<file path="config.mk">
export PLATFORM = ihp-sg13g2
export DESIGN_NAME = pwm_multi_gen_flat
export DESIGN_NICKNAME = d
export VERILOG_FILES = /design/src/rtl/pwm_pkg.sv /design/src/rtl/pwm_multi_gen_if.sv /design/src/rtl/pwm_chan.sv /design/src/rtl/pwm_multi_gen.sv /design/src/flat_wrapper.sv
export SDC_FILE = /design/constraint.sdc
export NUM_CORES = 1
export LEC_CHECK = 0
export BUFFER_PORTS_ARGS = -buffer_cell sg13g2_buf_2
export CAP_MARGIN = 20
export CORE_UTILIZATION = 40
export DETAILED_ROUTE_END_ITERATION = 10
export GPL_TIMING_DRIVEN = 0
export PLACE_DENSITY_LB_ADDON = 0.05
export SETUP_SLACK_MARGIN = 0.1
export SYNTH_ARGS = -nofsm -noshare
export SYNTH_HDL_FRONTEND = slang
export SYNTH_SLANG_ARGS = --single-unit
</file>
<file path="constraint.sdc">
create_clock -name clk -period 1.6 [get_ports clk]
set_input_delay 0.16 -clock clk [delete_from_list [all_inputs] [get_ports clk]]
set_output_delay 0.16 -clock clk [all_outputs]
set_load 0.01 [all_outputs]
</file>
<file path="src/rtl/pwm_pkg.sv">
`default_nettype none
// ============================================================================
// Module      : pwm_pkg
// Description : Shared constants and the per-channel function field layout.
// Revision    : 1.0 - initial release
// ============================================================================
package pwm_pkg;

  localparam int FUNC_W = 3;

  localparam logic [1:0] MODE_LEFT      = 2'b00;
  localparam logic [1:0] MODE_RIGHT     = 2'b01;
  localparam logic [1:0] MODE_UNALIGNED = 2'b10;  // any mode with bit 1 set

  typedef struct packed {
    logic       invert;
    logic [1:0] mode;
  } func_t;

endpackage
`default_nettype wire

</file>
<file path="src/rtl/pwm_multi_gen_if.sv">
`default_nettype none
// ============================================================================
// Module      : pwm_multi_gen_if
// Description : Control/status bundle between the regs block and the PWM engine.
// Revision    : 1.0 - initial release
// ============================================================================
interface pwm_multi_gen_if #(
  parameter int CH = 4,
  parameter int CW = 16,
  parameter int PW = 8
);
  logic              en;
  logic              count_reset;
  logic              upnotdown;
  logic [PW-1:0]     prescale;
  logic [CW-1:0]     period;
  logic [CH-1:0]     pwm_en;
  logic [3*CH-1:0]   functions;
  logic [CW*CH-1:0]  compare1;
  logic [CW*CH-1:0]  compare2;
  logic [CW-1:0]     count_val;
  logic              period_evt;
  logic [CH-1:0]     pwm_out;

  modport master (
    output en, count_reset, upnotdown, prescale, period, pwm_en,
           functions, compare1, compare2,
    input  count_val, period_evt, pwm_out
  );

  modport slave (
    input  en, count_reset, upnotdown, prescale, period, pwm_en,
           functions, compare1, compare2,
    output count_val, period_evt, pwm_out
  );
endinterface
`default_nettype wire

</file>
<file path="src/rtl/pwm_chan.sv">
`default_nettype none
// ============================================================================
// Module      : pwm_chan
// Description : One PWM channel: shadowed compare/function regs, compare, output flop.
// Revision    : 1.0 - initial release
// ============================================================================
module pwm_chan
  import pwm_pkg::*;
#(
  parameter int CW = 16
) (
  input  wire logic              clk,
  input  wire logic              rst,
  input  wire logic              i_load,
  input  wire logic [CW-1:0]     i_cnt,
  input  wire logic              i_en,
  input  wire logic [FUNC_W-1:0] i_func,
  input  wire logic [CW-1:0]     i_c1,
  input  wire logic [CW-1:0]     i_c2,
  output logic                   o_pwm
);

  func_t         r_func;
  logic [CW-1:0] r_c1;
  logic [CW-1:0] r_c2;
  logic          r_pwm;
  logic          w_raw;

  always_ff @(posedge clk) begin
    if (rst) begin
      r_func <= '0;
      r_c1   <= '0;
      r_c2   <= '0;
    end else if (i_load) begin
      r_func <= func_t'(i_func);
      r_c1   <= i_c1;
      r_c2   <= i_c2;
    end
  end

  always_comb begin
    w_raw = 1'b0;
    if (r_func.mode[1])
      w_raw = (i_cnt >= r_c1) && (i_cnt < r_c2);
    else if (r_func.mode == MODE_RIGHT)
      w_raw = (i_cnt >= r_c1);
    else
      w_raw = (i_cnt < r_c1);
  end

  // Disable wins over invert so a disabled channel always idles low.
  always_ff @(posedge clk) begin
    if (rst)
      r_pwm <= 1'b0;
    else
      r_pwm <= i_en ? (w_raw ^ r_func.invert) : 1'b0;
  end

  assign o_pwm = r_pwm;

endmodule
`default_nettype wire

</file>
<file path="src/rtl/pwm_multi_gen.sv">
`default_nettype none
// ============================================================================
// Module      : pwm_multi_gen
// Description : Prescaled up/down timebase driving CH double-buffered PWM channels.
// Revision    : 1.0 - initial release
// ============================================================================
module pwm_multi_gen
  import pwm_pkg::*;
#(
  parameter int CH = 4,
  parameter int CW = 16,
  parameter int PW = 8
) (
  input  wire logic        clk,
  input  wire logic        rst,
  pwm_multi_gen_if.slave   bus
);

  localparam logic [CW-1:0] c_cnt_one = CW'(1);
  localparam logic [PW-1:0] c_psc_one = PW'(1);

  logic [PW-1:0] r_psc;
  logic [CW-1:0] r_cnt;
  logic [CW-1:0] r_period_act;
  logic          r_upnd_act;
  logic          r_evt;

  logic          w_tick;
  logic          w_wrap;
  logic          w_load;
  logic [CW-1:0] w_cnt_reload;
  logic [CH-1:0] w_pwm;

  assign w_tick       = bus.en && (r_psc == bus.prescale);
  assign w_wrap       = w_tick && (r_upnd_act ? (r_cnt == r_period_act) : (r_cnt == '0));
  assign w_load       = bus.count_reset || !bus.en || w_wrap;
  // Restart value follows the incoming direction/period, not the old active ones.
  assign w_cnt_reload = bus.upnotdown ? '0 : bus.period;

  always_ff @(posedge clk) begin
    if (rst) begin
      r_psc        <= '0;
      r_cnt        <= '0;
      r_period_act <= '0;
      r_upnd_act   <= 1'b1;
      r_evt        <= 1'b0;
    end else if (bus.count_reset) begin
      r_psc        <= '0;
      r_cnt        <= w_cnt_reload;
      r_period_act <= bus.period;
      r_upnd_act   <= bus.upnotdown;
      r_evt        <= 1'b0;
    end else if (!bus.en) begin
      r_period_act <= bus.period;
      r_upnd_act   <= bus.upnotdown;
      r_evt        <= 1'b0;
    end else begin
      r_evt <= w_wrap;
      if (w_tick) begin
        r_psc <= '0;
        if (w_wrap) begin
          r_cnt        <= w_cnt_reload;
          r_period_act <= bus.period;
          r_upnd_act   <= bus.upnotdown;
        end else if (r_upnd_act) begin
          r_cnt <= r_cnt + c_cnt_one;
        end else begin
          r_cnt <= r_cnt - c_cnt_one;
        end
      end else begin
        r_psc <= r_psc + c_psc_one;
      end
    end
  end

  generate
    for (genvar i = 0; i < CH; i++) begin : g_chan
      pwm_chan #(.CW(CW)) u_chan (
        .clk    (clk),
        .rst    (rst),
        .i_load (w_load),
        .i_cnt  (r_cnt),
        .i_en   (bus.pwm_en[i]),
        .i_func (bus.functions[FUNC_W*i +: FUNC_W]),
        .i_c1   (bus.compare1[CW*i +: CW]),
        .i_c2   (bus.compare2[CW*i +: CW]),
        .o_pwm  (w_pwm[i])
      );
    end
  endgenerate

  assign bus.count_val  = r_cnt;
  assign bus.period_evt = r_evt;
  assign bus.pwm_out    = w_pwm;

endmodule
`default_nettype wire

</file>
<file path="src/flat_wrapper.sv">
// flat-port wrapper written by rule: the top's interface ports become plain ports
module pwm_multi_gen_flat import pwm_pkg::*;
#(
  parameter int CH = 4,
  parameter int CW = 16,
  parameter int PW = 8
)
  (clk, rst, bus_en, bus_count_reset, bus_upnotdown, bus_prescale, bus_period, bus_pwm_en, bus_functions, bus_compare1, bus_compare2, bus_count_val, bus_period_evt, bus_pwm_out);
  pwm_multi_gen_if #(.CH(CH), .CW(CW), .PW(PW)) bus_i ();
  input  wire logic clk;
  input  wire logic rst;
  input wire logic [$bits(bus_i.en)-1:0] bus_en;
  input wire logic [$bits(bus_i.count_reset)-1:0] bus_count_reset;
  input wire logic [$bits(bus_i.upnotdown)-1:0] bus_upnotdown;
  input wire logic [$bits(bus_i.prescale)-1:0] bus_prescale;
  input wire logic [$bits(bus_i.period)-1:0] bus_period;
  input wire logic [$bits(bus_i.pwm_en)-1:0] bus_pwm_en;
  input wire logic [$bits(bus_i.functions)-1:0] bus_functions;
  input wire logic [$bits(bus_i.compare1)-1:0] bus_compare1;
  input wire logic [$bits(bus_i.compare2)-1:0] bus_compare2;
  output wire logic [$bits(bus_i.count_val)-1:0] bus_count_val;
  output wire logic [$bits(bus_i.period_evt)-1:0] bus_period_evt;
  output wire logic [$bits(bus_i.pwm_out)-1:0] bus_pwm_out;
  assign bus_i.en = bus_en;
  assign bus_i.count_reset = bus_count_reset;
  assign bus_i.upnotdown = bus_upnotdown;
  assign bus_i.prescale = bus_prescale;
  assign bus_i.period = bus_period;
  assign bus_i.pwm_en = bus_pwm_en;
  assign bus_i.functions = bus_functions;
  assign bus_i.compare1 = bus_compare1;
  assign bus_i.compare2 = bus_compare2;
  assign bus_count_val = bus_i.count_val;
  assign bus_period_evt = bus_i.period_evt;
  assign bus_pwm_out = bus_i.pwm_out;
  pwm_multi_gen #(.CH(CH), .CW(CW), .PW(PW)) u_core (.clk(clk), .rst(rst), .bus(bus_i));
endmodule
</file>
==> flow_metrics.env, run 1 <==
export IMPL_dieWidth_um=264
export IMPL_place_congestion=0.533
export IMPL_dp_cells=1964
export IMPL_grt_antenna_before_repair=0
export IMPL_syn_area_per_cell_um2=14.0
export IMPL_drv_fanout=1
export IMPL_period_needed_ps=2480
export IMPL_areaGrowthSynthToFinish_pct=75.4
export IMPL_wire_per_inst_um=31.6
export IMPL_rsz0062_at_grt="true"
export IMPL_h_tree_depth=5
export IMPL_die_h_um=264
export IMPL_detail_route_antenna_nets=0
export IMPL_yosys_most_used_dff="dfrbpq_1"
export IMPL_fmax_ghz=0.403
export IMPL_ios=194
export IMPL_clk_latency_ps=380
export IMPL_grt_overflow_total=0
export IMPL_cp_max_fo=7
export IMPL_nets=2461
export IMPL_track_usage_pct=13.2
export IMPL_slowest_delay_ps=190
export IMPL_die_area_mm2=0.0695
export IMPL_fin_ws_ps=-884
export IMPL_cts_path_max_buffers=3
export IMPL_power_density_mw_per_mm2=403
export IMPL_synth_cells=1491
export IMPL_portBuffers=191
export IMPL_vias_per_cell=5.82
export IMPL_crit_type="register to register"
export IMPL_wl_metal3_mm=31.2
export IMPL_wl_metal2_mm=36.5
export IMPL_drt_iter0_drc=968
export IMPL_synthTopCellsByArea="dfrbpq_1, nand2_1, a21oi_1"
export IMPL_cts_tree="built"
export IMPL_pre_cts_ws_ps=-1540
export IMPL_slew_viol_final=0
export IMPL_grt_first_pass_wirelength_mm=102
export IMPL_drv_cap=0
export IMPL_core_mm2=0.0517
export IMPL_crit_path_end_kind="register"
export IMPL_yosysTopAreaCell="dfrbpq_1"
export IMPL_hold_viol=0
export IMPL_cts_made_buffers=49
export IMPL_grt_pass1_vias=13200
export IMPL_layout_drive_gt1_share_pct=40.5
export IMPL_vias=13400
export IMPL_dp_hpwl_mm=53.0
export IMPL_finClkSkew_ps=8.01
export IMPL_violations="fanout limit, setup timing"
export IMPL_dpl_instance_area_mm2=0.0259
export IMPL_cellLeakagePower_nw=1340
export IMPL_design_area_mm2=0.0367
export IMPL_synth_top_area_share_pct=43.6
export IMPL_finalPower_mw=14.8
export IMPL_worstPathRequired_ps=1850
export IMPL_clk_pin_slew_ps=30
export IMPL_tap_cells=0
export IMPL_start_util_pct=40.4
export IMPL_yosysSeqAreaShare_pct=43.6
export IMPL_outcome="finished with violations"
export IMPL_post_synth_instance_area_mm2=0.0209
export IMPL_cts_root_buffer_cell="buf_8"
export IMPL_synth_cell_types=31
export IMPL_slew_headroom_pct=81.4
export IMPL_yosysWarningCount=1
export IMPL_crit_top_cell="buf_1"
export IMPL_hold_depth=3
export IMPL_tightestPinTransition_ps=466
export IMPL_ir_worst_vdd_v=0.0173
export IMPL_worstRegToRegCells=27
export IMPL_hp_class="input port to register"
export IMPL_drt_total_wl_mm=72.6
export IMPL_placementRows=60
export IMPL_utilization_pct=70.9
export IMPL_critPathSlowestCell="dfrbpq_2"
export IMPL_arrival_ps=2730
export IMPL_metal4_length_mm=4.83
export IMPL_drc_errors=0
export IMPL_final_cells=2295
export IMPL_clkSinkCount=186
export IMPL_finalCritPeriodShare_pct=155
export IMPL_grt_max_degree=17
export IMPL_setup_viol=178
export IMPL_n_antenna_cell=0
export IMPL_worstSetupStartpointType="register"
export IMPL_ys_ff_latch=186
export IMPL_first_pass_iters=4
## where the power goes
group          switching (mW)  total [mW]  internal, mW
combinational            1.50        3.38          1.88
sequential              0.186        6.82          6.63
clock                    1.59        4.59          3.00
## logic make-up after synthesis
kind of cell           synth area share (%)
AO/OA/AOI/OAI                          17.0
multiplexers                          0.347
buffers and inverters                  7.73
AND/OR/NAND/NOR                        26.8
XOR/XNOR                               4.44
flip-flops                             43.6
other                                0.0347
## registers in the layout, indices dropped and copies added (netlist names)
register                     flops
u_core.r_psc                     8
u_core.g_chan.u_chan.o_pwm       4
u_core.bus.count_val            16
u_core.r_upnd_act                1
u_core.g_chan.u_chan.r_func     12
u_core.bus.period_evt            1
u_core.g_chan.u_chan.r_c1       64
u_core.r_period_act             16
u_core.g_chan.u_chan.r_c2       64
## synthesized netlist by cell type, types with 9 or more instances
cell type,n
a21o_1,10
a21oi_1,214
a221oi_1,29
a22oi_1,23
and2_1,13
buf_1,60
buf_2,25
buf_4,17
buf_8,14
dfrbpq_1,186
inv_1,62
nand2_1,376
nand2b_1,42
nand3_1,33
nand4_1,28
nor2_1,68
nor2b_1,40
nor3_1,37
nor4_1,14
o21ai_1,91
or2_1,9
xnor2_1,26
xor2_1,38
## placed cells by master (no fill, tap or decap), drive strengths merged, types with 6 or more instances in the layout
master,instances
dfrbpq,186
a21o,10
nand3b,8
nand2,376
a22oi,23
xor2,38
nor4,14
dlygate4sd3,159
nand3,33
xnor2,26
nand4,28
or2,9
nor2b,40
or4,8
o21ai,91
tiehi,186
a21oi,214
and3,6
nand2b,42
a221oi,29
nor2,68
and2,13
buf,570
inv,73
nor3,37
## per-stage QoR
step / hold slack [ps] / TNS (ps)
after floorplan: 246 / 0
after global placement: 285 / -65390
after detailed placement: 286 / -202070
after CTS: 0.432 / -84020
after global routing: 4.66 / -111200
final: 31.1 / -93970
## path summary, 6_finish.rpt
kind / from / slack (ps) / endpoint
setup reg to reg: u_core.bus.count_val[8] / -880 / u_core.bus.period_evt
setup / recovery: u_core.bus.count_val[8] / -880 / u_core.bus.period_evt
hold reg to reg: u_core.g_chan[0].u_chan.r_c1[0] / 300 / u_core.g_chan[0].u_chan.r_c1[0]
hold / removal: bus_count_reset / 30 / u_core.bus.period_evt
## per-layer routing
layer / track usage (%) / part of all wire (%) / vias to the layer above
Metal5: 0 / 0.023 / -
Metal4: 1.09 / 6.7 / 10
Metal3: 20.7 / 43 / 574
Metal2: 32.0 / 50 / 6186
Metal1: - / - / 6596
## area by class of cell
cell class,count,area [um^2]
Buffer,116,2700
Inverter,67,417
Fill cell,2316,15000
Clock inverter,6,32.7
Multi-Input combinational cell,1121,12200
Tie cell,186,1350
Timing Repair Buffer,561,9290
Sequential cell,186,9140
Clock buffer,52,1530
## repair_timing
action                                 in CTS  in global routing
gates resized for setup                   471                258
setup endpoints to repair                 186                186
setup buffers                              78                 35
hold buffers                              159                  0
pin swaps                                 142                170
endpoints found under the hold margin     159                  0
## critical path, delay by kind of cell, from the launching register on
family | cells | cell delay, ps
buffers and inverters | 21 | 1480
and+or+nand+nor | 5 | 600
DFF | 1 | 190
AOI/OAI and AO/OA | 1 | 90
Power figures use the tool's default switching activity.
==> run 2: changes to the inputs <==
==> constraint.sdc (replaced) <==
create_clock -name clk -period 1.6 [get_ports clk]
set_input_delay 0.16 -clock clk [delete_from_list [all_inputs] [get_ports clk]]
set_output_delay 0.16 -clock clk [all_outputs]
set_load 0.005 [all_outputs]
==> run 2 against run 1 <==
Effect of this change: the run still ends with fanout limit, setup timing unresolved; sequential power about the same; first-iteration DRC count decreased by 16%; combinational power decreased by 8.0%; clock power about the same; final area decreased by 4.1%; worst hold slack improved by 14 ps.
==> flow_metrics.env, run 2 (synthesis results as in run 1) <==
export IMPL_outcome="finished with violations"
export IMPL_violations="fanout limit, setup timing"
export IMPL_reg2reg_to="u_core.bus.period_evt"
export IMPL_dp_cells=1965
export IMPL_finalCritPeriodShare_pct=177
export IMPL_cellLeakagePower_nw=1390
export IMPL_cp_max_fo=3
export IMPL_layout_drive_gt1_share_pct=37.7
export IMPL_ios=194
export IMPL_crit_type="register to register"
export IMPL_sw_frac_of_total_pct=22.2
export IMPL_combinationalPowerShare_pct=21.4
export IMPL_tightestPinTransition_ps=442
export IMPL_period_needed_ps=2830
export IMPL_first_pass_iters=4
export IMPL_hold_viol=0
export IMPL_grt_pass1_vias=13000
export IMPL_crit_path_end="u_core.bus.period_evt"
export IMPL_setup_viol=178
export IMPL_clkSinkCount=186
export IMPL_vias=13100
export IMPL_wire_per_inst_um=31.0
export IMPL_cts_root_buffer_cell="buf_8"
export IMPL_power_density_mw_per_mm2=413
export IMPL_vias_per_cell=5.79
export IMPL_rsz0062_at_grt="true"
export IMPL_areaGrowthSynthToFinish_pct=68.2
export IMPL_grt_antenna_before_repair=0
export IMPL_design_area_mm2=0.0352
export IMPL_r2r_slack_ps=-1230
export IMPL_crit_family="buffers and inverters"
export IMPL_die_area_mm2=0.0695
export IMPL_power_frac_clock_pct=31.7
export IMPL_critPathSlowestCell="dfrbpq_2"
export IMPL_dp_hpwl_mm=51.5
export IMPL_arrival_ps=3100
export IMPL_place_congestion=0.514
export IMPL_top_regs="u_core.g_chan.u_chan.r_c1: 64 flops, u_core.g_chan.u_chan.r_c2: 64 flops"
export IMPL_worstPathRequired_ps=1860
export IMPL_tap_cells=0
export IMPL_final_cells=2265
export IMPL_placementRows=60
export IMPL_portBuffers=191
export IMPL_p_sw_mw=3.23
export IMPL_cp_num_cells=30
export IMPL_cp_num_buf_inv=24
export IMPL_track_usage_pct=12.8
export IMPL_h_tree_depth=5
export IMPL_cts_path_max_buffers=3
export IMPL_detail_route_antenna_nets=0
export IMPL_crit_path_end_kind="register"
export IMPL_dpl_instance_area_mm2=0.0254
export IMPL_drt_iter0_drc=817
export IMPL_worstRegToRegCells=30
export IMPL_grt_first_pass_wirelength_mm=99.1
export IMPL_grt_overflow_total=0
export IMPL_whs_ps=45.4
export IMPL_ir_worst_vdd_v=0.0178
export IMPL_mostFrequentLayoutCells="nand2_2, buf_2, tiehi"
export IMPL_drc_errors=0
export IMPL_finClkSkew_ps=15.4
export IMPL_internal_power_mw=11.3
export IMPL_tns_ps=-127920
export IMPL_clk_latency_ps=390
export IMPL_mostFrequentLayoutCell="nand2_2"
export IMPL_die_h_um=264
export IMPL_n_antenna_cell=0
export IMPL_start_util_pct=40.4
export IMPL_core_mm2=0.0517
export IMPL_hp_class="input port to register"
export IMPL_grt_max_degree=17
export IMPL_worstSetupStartpointType="register"
export IMPL_drv_fanout=1
export IMPL_slew_viol_final=0
export IMPL_crit_top_cell="buf_1"
export IMPL_worstReg2RegStart="u_core.bus.count_val[5]"
export IMPL_multiInputGateArea_mm2=0.0120
export IMPL_seq_power_share_pct=46.9
export IMPL_drv_cap=0
export IMPL_critPathLaunch="u_core.bus.count_val[5]"
export IMPL_dieWidth_um=264
export IMPL_utilization_pct=68.0
export IMPL_fin_ws_ps=-1230
export IMPL_slew_headroom_pct=82.4
export IMPL_cts_tree="built"
export IMPL_nets=2434
export IMPL_num_fill_cells=2469
export IMPL_clk_pin_slew_ps=30
export IMPL_fmax_ghz=0.353
export IMPL_seq_area_mm2=0.00913
export IMPL_cts_made_buffers=49
export IMPL_drt_total_wl_mm=70.1
export IMPL_slowest_delay_ps=190
[run 2: worst min path at each step]
stage                                         start                               to  cells past startpoint
floorplan                             bus_pwm_en[2]    u_core.g_chan[2].u_chan.o_pwm                      2
global placement    u_core.g_chan[2].u_chan.r_c2[0]  u_core.g_chan[2].u_chan.r_c2[0]                      2
detailed placement  u_core.g_chan[2].u_chan.r_c2[0]  u_core.g_chan[2].u_chan.r_c2[0]                      2
CTS                                             rst  u_core.g_chan[3].u_chan.r_c2[9]                      3
global route                                    rst  u_core.g_chan[3].u_chan.r_c2[8]                      3
finish                                          rst  u_core.g_chan[3].u_chan.r_c2[8]                      3
[run 2: power by group through the flow]
stage | Combinational (mW) | Sequential [mW] | Clock [mW]
floorplan | 1.22 | 6.78 | 0
global placement | 1.78 | 6.85 | 0
detailed placement | 1.90 | 6.86 | 0
CTS | 2.75 | 6.81 | 4.64
global route | 3.30 | 6.85 | 4.85
finish | 3.11 | 6.82 | 4.61
[run 2: metrics by stage]
step	worst slack, ps	power, mW
floorplan	42.0	8.00
global placement	-556	8.63
detailed placement	-1510	8.76
CTS	-856	14.2
global route	-1300	15.0
finish	-1230	14.5
[run 2: repair_timing]
item / CTS / global route
hold buffers: 160 / 0
endpoints found under the setup margin: 186 / 186
pin swaps: 95 / 152
gates cloned: 0 / 0
hold endpoints to repair: 160 / 0
setup buffers: 58 / 27
resized for setup: 455 / 260
[run 2: layout make-up]
class / count / area share, %
Tie cell: 186 / 3.84
Buffer: 116 / 6.79
Clock buffer: 49 / 4.27
Clock inverter: 6 / 0.0928
Inverter: 67 / 1.19
Timing Repair Buffer: 534 / 23.8
Multi-Input combinational cell: 1121 / 34.1
Sequential cell: 186 / 25.9
[run 2: metal layers]
layer	vias up	wire, um	track usage, %
Metal3	536	30000	20.1
Metal5	-	220	0.115
Metal1	6545	-	-
Metal4	21	4690	0.813
Metal2	6005	35200	31.4
[run 2: worst register-to-register path, delay by kind of cell (launching register included)]
kind	cells	stage delay (ps)
AND/OR/NAND/NOR	5	660
AO/OA/AOI/OAI	1	120
buffers and inverters	24	1740
flip-flops	1	190
==> run 3: changes to the inputs <==
Settings changed: REMOVE_ABC_BUFFERS from default to 1.
==> run 3 against run 2 <==
Effect of this change: maximum frequency rose by 32%; critical endpoint is now u_core.g_chan[3].u_chan.r_c2[13]; sequential power down 0.7%; clock skew decreased by 4.1 ps; die area unchanged; setup slack improved by 680 ps; final area decreased by 4.4%; utilization is 3.0 points lower; critical path depth down 12; largest cell class unchanged; via count down 5.4%; sequential share of layout area is 1.2 points higher; the run still ends with fanout limit, setup timing unresolved; first-iteration DRC count down 16%; cell count is 2.5% lower.
==> flow_metrics.env, run 3 (synthesis results as in run 1) <==
export IMPL_outcome="finished with violations"
export IMPL_violations="fanout limit, setup timing"
export IMPL_crit_path_end_kind="register"
export IMPL_drt_iter0_drc=689
export IMPL_utilization_pct=65.1
export IMPL_h_tree_depth=5
export IMPL_cellLeakagePower_nw=1450
export IMPL_dieWidth_um=264
export IMPL_setup_viol=177
export IMPL_cts_root_buffer_cell="buf_8"
export IMPL_vias_per_cell=5.61
export IMPL_grt_first_pass_wirelength_mm=92.1
export IMPL_drv_fanout=1
export IMPL_vias=12400
export IMPL_die_area_mm2=0.0695
export IMPL_multiInputGateArea_mm2=0.0116
export IMPL_dp_hpwl_mm=44.9
export IMPL_fmax_ghz=0.465
export IMPL_slew_viol_final=0
export IMPL_internal_power_mw=11.2
export IMPL_arrival_ps=2400
export IMPL_hold_viol=0
export IMPL_mostFrequentLayoutCells="buf_2, nand2_1, tiehi"
export IMPL_core_mm2=0.0517
export IMPL_placementRows=60
export IMPL_crit_path_end="u_core.g_chan[3].u_chan.r_c2[13]"
export IMPL_ios=194
export IMPL_wire_per_inst_um=28.3
export IMPL_finClkSkew_ps=11.3
export IMPL_fin_ws_ps=-551
export IMPL_clk_latency_ps=380
export IMPL_top_regs="u_core.g_chan.u_chan.r_c1: 64 flops, u_core.g_chan.u_chan.r_c2: 64 flops"
export IMPL_ir_worst_vdd_v=0.0102
export IMPL_drc_errors=0
export IMPL_layout_drive_gt1_share_pct=32.7
export IMPL_cts_path_max_buffers=3
export IMPL_worstRegToRegCells=18
export IMPL_critPathLaunch="u_core.bus.count_val[11]"
export IMPL_num_fill_cells=2558
export IMPL_areaGrowthSynthToFinish_pct=60.9
export IMPL_final_cells=2208
export IMPL_start_util_pct=40.4
export IMPL_drt_total_wl_mm=62.6
export IMPL_whs_ps=78.4
export IMPL_die_h_um=264
export IMPL_grt_overflow_total=0
export IMPL_cts_tree="built"
export IMPL_drv_cap=0
export IMPL_track_usage_pct=11.6
export IMPL_worstPathRequired_ps=1850
export IMPL_portBuffers=193
export IMPL_seq_area_mm2=0.00913
export IMPL_finalCritPeriodShare_pct=134
export IMPL_worstReg2RegStart="u_core.bus.count_val[11]"
export IMPL_first_pass_iters=4
export IMPL_slew_headroom_pct=87.4
export IMPL_tap_cells=0
export IMPL_clk_pin_slew_ps=30
export IMPL_grt_pass1_vias=12600
export IMPL_dp_cells=1919
export IMPL_place_congestion=0.516
export IMPL_grt_max_degree=17
export IMPL_finalPower_mw=14.2
export IMPL_power_density_mw_per_mm2=423
export IMPL_detail_route_antenna_nets=0
export IMPL_mostFrequentLayoutCell="buf_2"
export IMPL_worstSetupStartpointType="register"
export IMPL_sw_frac_of_total_pct=21.7
export IMPL_rsz0062_at_grt="true"
export IMPL_power_frac_clock_pct=32.3
export IMPL_tightestPinTransition_ps=317
export IMPL_seq_power_share_pct=47.5
export IMPL_r2r_slack_ps=-550
export IMPL_pre_cts_ws_ps=-1920
export IMPL_clkSinkCount=186
export IMPL_period_needed_ps=2150
export IMPL_p_sw_mw=3.09
export IMPL_cp_max_fo=7
export IMPL_hp_class="input port to register"
export IMPL_cts_made_buffers=49
export IMPL_n_antenna_cell=0
export IMPL_reg2reg_to="u_core.g_chan[3].u_chan.r_c2[13]"
export IMPL_grt_antenna_before_repair=0
export IMPL_combinationalPowerShare_pct=20.2
export IMPL_nets=2377
export IMPL_crit_type="register to register"
==> run 3: cell count changes in the layout (fill, tap and decap cells not counted), moves of 3 or more <==
| cell | change |
|---|---|
| buf_8 | -14 |
| buf_2 | -3 |
| nand2_1 | +63 |
| buf_4 | +4 |
| inv_4 | -3 |
| nand2_2 | -63 |
| a21oi_2 | -37 |
| buf_1 | -32 |
| a21oi_1 | +37 |
| buf_16 | -13 |
==> run 3: critical path, stage by stage (launching register included) <==
cell and delay, ps:
dfrbpq_2 190, buf_8 80, buf_16 70, buf_16 70, xor2_1 100, nor4_2 140
nand4_1 170, o21ai_1 220, or2_1 140, buf_8 80, buf_16 60, nand2_2 60
nand2_2 120, buf_8 120, buf_16 80, buf_16 80, buf_1 70, nand2_2 60
a21oi_2 80
==> run 3: layout make-up <==
cell class | instances | share of cell area (%)
repair buffers | 593 | 28.7
clock buffers | 49 | 4.47
tie cells | 186 | 4.01
clock inverters | 6 | 0.0971
multi-input cells | 1121 | 34.4
flip-flops and latches | 186 | 27.1
inverters | 67 | 1.25
==> run 3: power groups by stage <==
stage / clock network (mW) / registers, mW / logic, mW
2_1_floorplan: 0 / 6.83 / 0.960
3_3_place_gp: 0 / 6.92 / 1.55
3_5_place_dp: 0 / 6.81 / 1.69
4_1_cts: 4.62 / 6.77 / 2.72
5_1_grt: 4.85 / 6.80 / 3.09
6_report: 4.60 / 6.77 / 2.87
==> run 3: timing repair <==
| item | 4_1_cts | 5_1_grt |
|---|---|---|
| hold buffers | 161 | 0 |
| pin swaps | 249 | 74 |
| hold endpoints to repair | 161 | 0 |
| setup buffers | 60 | 13 |
| endpoints found under the setup margin | 178 | 185 |
| resized for setup | 648 | 97 |
==> run 3: worst min-delay path by stage <==
| stage | end | slack, ps | cells after the start | startpoint |
|---|---|---|---|---|
| after floorplan | u_core.bus.count_val[11] | 210 | 1 | rst |
| after global placement | u_core.g_chan[0].u_chan.r_c1[0] | 280 | 2 | u_core.g_chan[0].u_chan.r_c1[0] |
| after detailed placement | u_core.g_chan[3].u_chan.r_c2[0] | 280 | 2 | u_core.g_chan[3].u_chan.r_c2[0] |
| after CTS | u_core.r_psc[2] | 50 | 4 | bus_en |
| after global routing | u_core.r_psc[1] | 70 | 4 | bus_en |
| final | u_core.bus.count_val[13] | 80 | 4 | bus_upnotdown |
==> run 3: layer usage <==
| metal | wire (um) | vias up | part of all wire [%] | track usage [%] |
|---|---|---|---|---|
| Metal1 | - | 6444 | - | - |
| Metal2 | 32800 | 5635 | 52 | 28.7 |
| Metal3 | 27300 | 316 | 44 | 18.4 |
| Metal4 | 2510 | 0 | 4.0 | 0.378 |
| Metal5 | 0 | - | 0 | 0 |
==> run 3: metrics by stage <==
step	area (um^2)	setup TNS, ps
after floorplan	21000	-334360
after global placement	22800	-688980
after detailed placement	24000	-270140
after CTS	32900	-75320
after global routing	33700	-99610
final	33700	-83900
